<file path="config.mk">
export PLATFORM = asap7
export DESIGN_NAME = decode_stage_hz
export DESIGN_NICKNAME = d
export VERILOG_FILES = /design/src/rtl/decode_stage_hz.sv
export SDC_FILE = /design/constraint.sdc
export NUM_CORES = 2
export LEC_CHECK = 0
export BUFFER_PORTS_ARGS = -buffer_cell BUFx2_ASAP7_75t_R
export CORE_ASPECT_RATIO = 0.75
export CORE_MARGIN = 0.75
export CORE_UTILIZATION = 60
export CORNER = WC
export CTS_CLUSTER_SIZE = 28
export DETAILED_ROUTE_END_ITERATION = 10
export GPL_TIMING_DRIVEN = 0
export PLACE_DENSITY_LB_ADDON = 0.25
export SYNTH_ARGS = -nofsm -noshare
export SYNTH_HDL_FRONTEND = slang
export SYNTH_SLANG_ARGS = --single-unit
</file>
<file path="constraint.sdc">
# times in ps, capacitances in fF
create_clock -name clk -period 13080 [get_ports clk]
set_input_delay 654 -clock clk [delete_from_list [all_inputs] [get_ports clk]]
set_output_delay 654 -clock clk [all_outputs]
set_load 1 [all_outputs]
</file>
<file path="src/rtl/decode_stage_hz.sv">
// decode_stage_hz: register file read, load-use hazard detection and the
// decode->EX pipeline register.
//
// Ports:
//   clk, rst                  rising-edge clock; async active-high reset
//   valid_d, instr_d          decode instruction (rs1=[19:15] rs2=[24:20] rd=[11:7])
//   pc_d, pc_plus4_d, imm_d   decode operands
//   ctrl_d, mem_read_d        decoded control bundle, load flag
//   flush_e                   squash the decode instruction (taken branch in EX)
//   reg_write_w, rd_w, result_w  writeback port
//   stall_fd                  hold fetch/decode (combinational)
//   valid_e ... ctrl_e        EX-stage register outputs
//   stall_cnt                 saturating count of load-use stalls
module decode_stage_hz #(
  parameter int XLEN   = 32,
  parameter int NREG   = 32,
  parameter int CTRL_W = 12,
  parameter int CNT_W  = 16
) (
  input  logic              clk,
  input  logic              rst,
  input  logic              valid_d,
  input  logic [31:0]       instr_d,
  input  logic [XLEN-1:0]   pc_d,
  input  logic [XLEN-1:0]   pc_plus4_d,
  input  logic [XLEN-1:0]   imm_d,
  input  logic [CTRL_W-1:0] ctrl_d,
  input  logic              mem_read_d,
  input  logic              flush_e,
  input  logic              reg_write_w,
  input  logic [4:0]        rd_w,
  input  logic [XLEN-1:0]   result_w,
  output logic              stall_fd,
  output logic              valid_e,
  output logic              mem_read_e,
  output logic [XLEN-1:0]   rd1_e,
  output logic [XLEN-1:0]   rd2_e,
  output logic [XLEN-1:0]   imm_e,
  output logic [XLEN-1:0]   pc_e,
  output logic [XLEN-1:0]   pc_plus4_e,
  output logic [4:0]        rs1_e,
  output logic [4:0]        rs2_e,
  output logic [4:0]        rd_e,
  output logic [CTRL_W-1:0] ctrl_e,
  output logic [CNT_W-1:0]  stall_cnt
);
  localparam int IDX_W = $clog2(NREG);

  typedef struct packed {
    logic              valid;
    logic              mem_read;
    logic [XLEN-1:0]   rd1;
    logic [XLEN-1:0]   rd2;
    logic [XLEN-1:0]   imm;
    logic [XLEN-1:0]   pc;
    logic [XLEN-1:0]   pc_plus4;
    logic [4:0]        rs1;
    logic [4:0]        rs2;
    logic [4:0]        rd;
    logic [CTRL_W-1:0] ctrl;
  } ex_t;

  logic [XLEN-1:0]  rf_q [NREG];
  logic [XLEN-1:0]  rf_d [NREG];
  ex_t              ex_q, ex_d;
  logic [CNT_W-1:0] stall_cnt_q, stall_cnt_d;
  logic [4:0]       rs1_d, rs2_d, rdi_d;
  logic [XLEN-1:0]  rd1_d, rd2_d;
  logic             hz;

  // Opcode/funct fields are decoded upstream; only register indices matter here.
  logic unused_instr_bits;
  assign unused_instr_bits = ^{instr_d[31:25], instr_d[14:12], instr_d[6:0]};

  assign rs1_d = instr_d[19:15];
  assign rs2_d = instr_d[24:20];
  assign rdi_d = instr_d[11:7];

  // Index 0 and indices beyond the implemented file are hardwired zero.
  function automatic logic legal_idx(input logic [4:0] idx);
    return (idx != 5'd0) && ({27'd0, idx} < 32'(NREG));
  endfunction

  always_comb begin
    rf_d = rf_q;
    if (reg_write_w && legal_idx(rd_w)) rf_d[rd_w[IDX_W-1:0]] = result_w;
  end

  always_ff @(posedge clk or posedge rst) begin
    if (rst) begin
      for (int i = 0; i < NREG; i++) rf_q[i] <= '0;
    end else begin
      rf_q <= rf_d;
    end
  end

  // Write-through read: a same-cycle writeback is visible to decode, so the
  // EX register captures the fresh value without a separate bypass stage.
  always_comb begin
    rd1_d = '0;
    rd2_d = '0;
    if (legal_idx(rs1_d))
      rd1_d = (reg_write_w && rd_w == rs1_d) ? result_w : rf_q[rs1_d[IDX_W-1:0]];
    if (legal_idx(rs2_d))
      rd2_d = (reg_write_w && rd_w == rs2_d) ? result_w : rf_q[rs2_d[IDX_W-1:0]];
  end

  assign hz = valid_d & ex_q.valid & ex_q.mem_read & (ex_q.rd != 5'd0) &
              ((ex_q.rd == rs1_d) | (ex_q.rd == rs2_d));

  // A flush kills the dependent instruction anyway, so no stall is needed.
  assign stall_fd = hz & ~flush_e;

  always_comb begin
    ex_d = '0;
    if (!flush_e && !hz && valid_d) begin
      ex_d.valid    = 1'b1;
      ex_d.mem_read = mem_read_d;
      ex_d.rd1      = rd1_d;
      ex_d.rd2      = rd2_d;
      ex_d.imm      = imm_d;
      ex_d.pc       = pc_d;
      ex_d.pc_plus4 = pc_plus4_d;
      ex_d.rs1      = rs1_d;
      ex_d.rs2      = rs2_d;
      ex_d.rd       = rdi_d;
      ex_d.ctrl     = ctrl_d;
    end
  end

  always_comb begin
    stall_cnt_d = stall_cnt_q;
    if (stall_fd && stall_cnt_q != '1) stall_cnt_d = stall_cnt_q + 1'b1;
  end

  always_ff @(posedge clk or posedge rst) begin
    if (rst) begin
      ex_q        <= '0;
      stall_cnt_q <= '0;
    end else begin
      ex_q        <= ex_d;
      stall_cnt_q <= stall_cnt_d;
    end
  end

  assign valid_e    = ex_q.valid;
  assign mem_read_e = ex_q.mem_read;
  assign rd1_e      = ex_q.rd1;
  assign rd2_e      = ex_q.rd2;
  assign imm_e      = ex_q.imm;
  assign pc_e       = ex_q.pc;
  assign pc_plus4_e = ex_q.pc_plus4;
  assign rs1_e      = ex_q.rs1;
  assign rs2_e      = ex_q.rs2;
  assign rd_e       = ex_q.rd;
  assign ctrl_e     = ex_q.ctrl;
  assign stall_cnt  = stall_cnt_q;
endmodule

</file>
### After elaboration in Yosys (flattened, before gate mapping)

Index checks and enable logic that the tools add are counted.
Widths: inputs -> output; s select.

| word-level totals | value |
|---|---|
| bits in latches | 0 |
| memory bits (writable) | 0 |
| input port bits | 183 |
| output and inout bits | 206 |
| register bits after elaboration | 1229 |
| memory bits (read-only) | 0 |
| memories | 0 |

| operators by class | value |
|---|---|
| equality and inequality tests | 5 |
| divide/modulo/power cells | 0 |
| add/subtract/negate cells | 1 |
| reduce and logical (&&, ||, !) cells | 13 |
| multiply operators | 0 |
| mux-type cells | 14 |
| bitwise logic cells | 10 |
| shift-type cells | 0 |
| magnitude comparators | 4 |

Operators with widths:

| cell | number |
|---|---|
| $bwmux 1024 | 1 |
| $bmux 32 s5 | 2 |
| $mux 32 | 9 |
| $mux 189 | 1 |
| $demux 32 s5 | 1 |
| $eq 5x5->1 | 4 |
| $reduce_bool 5->1 | 4 |
| $ge 6x6->1 const B | 3 |
| $not 5->6 | 3 |
| $add 16x1->16 const B | 1 |
| $ne 16x16->1 const B | 1 |
| $logic_and 1x1->1 | 7 |
| $lt 6x1->1 const B | 1 |
| $and 1x1->1 | 5 |
| $logic_not 1->1 | 2 |
| $not 1->1 | 1 |
| $or 1x1->1 | 1 |

### Depth between registers and ports, before layout

| logic depth | value |
|---|---|
| word-level depth | 8 |
| gate-level depth with buffers | 10 |
| mapped depth without buffers | 6 |

### Worst setup path after synthesis

No wires, ideal clock.

| path | value |
|---|---|
| path kind | input -> output |
| from | input instr_d[17] |
| to | output stall_fd |
| data required time | 12426.0 ps |
| cell stages on the path | 5 |
| path slack | 11568.3 ps |
| arrival | 857.7 ps |
| path buffers | 1 |
| cells stage by stage | BUFx3 XNOR2x1 OR5x1 AO21x2 NOR2x1 |

| on the way | value |
|---|---|
| longest elaborated chain between the ends | 4 |

RTL lines:

| element | line | text |
|---|---|---|
| from (decl) | 23 | `input logic [31:0] instr_d,` |
| $eq 5x5->1 | 109 | `((ex_q.rd == rs1_d) \| (ex_q.rd == rs2_d));` |
| $or 1x1->1 | 109 |  |
| $and 1x1->1 | 108 | `assign hz = valid_d & ex_q.valid & ex_q.mem_read & (ex_q.rd != 5'd0) &` |
| $and 1x1->1 | 112 | `assign stall_fd = hz & ~flush_e;` |
| to (decl) | 33 | `output logic stall_fd,` |

No other way between the ends.

### Final worst setup path

| path | value |
|---|---|
| from | input instr_d[23] |
| to | output stall_fd |

Same word-level chain as after synthesis.

==> results.sh <==
export IMPL_status="finished, final reports clean"
export IMPL_fin_crit_ps=1630
export IMPL_gp_congestion=0.7249
export IMPL_path_common_cell="BUFx2"
export IMPL_firstDrtPassIters=6
export IMPL_cpPeakStageDelay_ps=88
export IMPL_rsz0062_at_grt="no"
export IMPL_htree_levels=3
export IMPL_tns_ps=0
export IMPL_initial_utilization=0.6017
export IMPL_area_growth_pct=12.96
export IMPL_yosys_warnings=1
export IMPL_syn_inst=7707
export IMPL_final_layout_size_suffix_gt1_frac=0.3889
export IMPL_synth_seq_area_share=0.4317
export IMPL_synth_async_reset_ratio=1.000
export IMPL_slowest_stage="OR5x1"
export IMPL_grt_pass1_vias=76266
export IMPL_grt_start_max_net_pins=42
export IMPL_syn_area_mm2=0.001051
export IMPL_period_share=0.1246
export IMPL_cts_max_path_buffers=3
export IMPL_intPower_uw=185.5
export IMPL_slew_limit_headroom=0.3241
export IMPL_core_mm2=0.001747
export IMPL_drt_iter0_markers=3536
export IMPL_ios=389
export IMPL_power_frac_seq=0.396
export IMPL_yosysTopAreaCell="DFFASRHQNx1"
export IMPL_worstPathCellList="BUFx2 > XNOR2x2 > OR5x1 > AO21x2 > NOR2x1 > BUFx2"
export IMPL_drt_wl_total_mm=40.44
export IMPL_ir_worst_vdd_v=0.0001626
export IMPL_setup_viol=0
export IMPL_via_count=93765
export IMPL_final_net_count=9553
export IMPL_syn_avg_cell_area_um2=0.1364
export IMPL_cts_root_buf="BUFx16f"
export IMPL_synth_main_ff_cell="DFFASRHQNx1"
export IMPL_wl_m4_mm=11.36
export IMPL_cts_hold_buffers=0
export IMPL_synth_top_cells_by_area="DFFASRHQNx1 43%, OA21x2 10%, NAND2x1 9.8%, OA211x2 7.7%, AO21x1 7.3%"
export IMPL_cts_resized=0
export IMPL_postLayoutCoreUtil=0.6797
export IMPL_cts_setup_buffers=0
export IMPL_fin_skew_ps=18.12
export IMPL_crit_required_ps=12426
export IMPL_r2r_cells=8
export IMPL_holdWs_ps=90.86
export IMPL_place_hpwl_mm=30.37
export IMPL_clkTransAtPathRegs_ps=22
export IMPL_clk_latency_ps=142
export IMPL_drc=0
export IMPL_die_h_um=37.75
export IMPL_grt_usage=0.2466
export IMPL_power_frac_comb=0.320
export IMPL_power_switching_uw=82.10
export IMPL_hp_class="reg -> reg"
export IMPL_rows=134
export IMPL_drv_cap=0
export IMPL_setup_worst_path_end_class="output pin"
export IMPL_switching_share=0.2940
export IMPL_clkPwrFrac=0.284
export IMPL_ant_nets=0
export IMPL_synth_top_area_share=0.4317
export IMPL_worst_path_max_fanout=6
export IMPL_fillers=8947
export IMPL_hold_violations=0
export IMPL_yosys_register_bits=1197
export IMPL_cts_tree="done"
export IMPL_holdPathStages=1
export IMPL_cts_num_sinks=1197
export IMPL_gr_total_overflow=0
export IMPL_m3_length_mm=16.06
export IMPL_power_leakage_uw=11.63
export IMPL_die_area_mm2=0.001881
export IMPL_final_cell_area_mm2=0.001187
export IMPL_arrival_ps=976
export IMPL_cts_buffers=66
export IMPL_m2Wirelength_mm=9.870
export IMPL_die_x_um=49.83
export IMPL_fmax_mhz=613.6
export IMPL_slew_violations=0
export IMPL_synth_distinct_cells=39
export IMPL_io_buffers=365
export IMPL_antennaDiodeCount=0
export IMPL_worstMarginPinSlew_ps=216.3
export IMPL_via_per_inst=9.610
export IMPL_grt_pass1_wl_mm=53.81
export IMPL_path_class="in -> out"
export IMPL_critPathLaunchType="input pin"
export IMPL_p_per_area_mw_per_mm2=235.2
export IMPL_dpl_cell_area_mm2=0.001151
export IMPL_final_cell_mix="1197 x DFFASRHQNx1, 1197 x TIEHIx1, 1179 x NAND2x1"
export IMPL_post_drt_wl_per_cell_um=4.144
==> synthesized netlist by cell type, types with 43 or more instances <==
master,count
AND2x2,306
AND3x1,43
AO21x1,879
AO221x1,96
AOI211x1,107
BUFx2,694
BUFx3,77
DFFASRHQNx1,1197
INVx1,585
NAND2x1,1179
NOR2x1,168
OA211x2,697
OA21x2,1063
OR2x2,207
OR3x1,171
OR4x1,49
==> power groups by stage <==
| stage | Sequential (uW) | Combinational [uW] | Clock [uW] |
|---|---|---|---|
| final | 111 | 89.3 | 79.3 |
| after global routing | 111 | 90.7 | 80.8 |
| after CTS | 110 | 86.7 | 78.2 |
| after detailed placement | 112 | 86.3 | 0 |
| after global placement | 121 | 84.0 | 0 |
| after floorplan | 117 | 72.7 | 0 |
==> kinds of logic after synthesis <==
family,after synthesis,synth area share
compound gates,2951,0.3011
xor+xnor,28,0.004342
flops,1197,0.4317
buf+inv,1397,0.08429
other cells,1,0.00004162
simple gates,2133,0.1785
==> critical path, delay by kind of cell <==
kind,cells,cell delay (ps)
xor+xnor,1,67
compound gates,1,60
buf+inv,2,80
simple gates,2,107
==> routing by layer <==
layer | up-vias | track usage | share of wire
M3 | 14473 | 0.4140 | 0.40
M6 | 28 | 0.01391 | 0.016
M2 | 48104 | 0.5308 | 0.24
M7 | - | 0.003370 | 0.0017
M1 | 28312 | - | -
M4 | 2367 | 0.2076 | 0.28
M5 | 481 | 0.08153 | 0.060
==> path summary, 6_finish.rpt <==
path / startpoint / end / slack, ps
min: stall_cnt[15] / stall_cnt[15] / 91
max in group asynchronous: rst / rf_q[40] / 11935
min reg2reg: stall_cnt[15] / stall_cnt[15] / 91
max reg2reg: rd_e[2] / imm_e[22] / 12433
min in group asynchronous: rst / pc_plus4_e[13] / 536
max: instr_d[23] / stall_fd / 11450
==> stage by stage <==
| stage | std cells | total power [uW] | setup WS, ps |
|---|---|---|---|
| 2_1_floorplan | 8903 | 189.5 | 6506 |
| 3_3_place_gp | 9604 | 205.1 | 4732 |
| 3_5_place_dp | 9638 | 198.0 | 11459 |
| 4_1_cts | 9757 | 275.2 | 11458 |
| 5_1_grt | 9757 | 282.9 | 11449 |
| 6_report | 9757 | 279.3 | 11450 |
==> flip-flops by register name (all words and copies together), names as in the netlist <==
signal and cells:
rd2_e 32, rd1_e 32, valid_e 1, mem_read_e 1, imm_e 32, stall_cnt 16
rs1_e 5, ctrl_e 12, pc_e 32, rs2_e 5, rf_q 992, pc_plus4_e 32
rd_e 5
==> final cells by class <==
class	count	area [um^2]	area share
buffer	810	62.87	0.05295
clock buffer	101	34.70	0.02923
clock inverter	18	1.866	0.001572
inverter	587	25.76	0.02170
multi-input combinational	5112	508.6	0.4284
sequential	1197	453.8	0.3822
tap	336	9.798	0.008253
tie	1197	52.36	0.04410
timing repair buffer	399	37.51	0.03160
(Power assumes the default switching activity.)
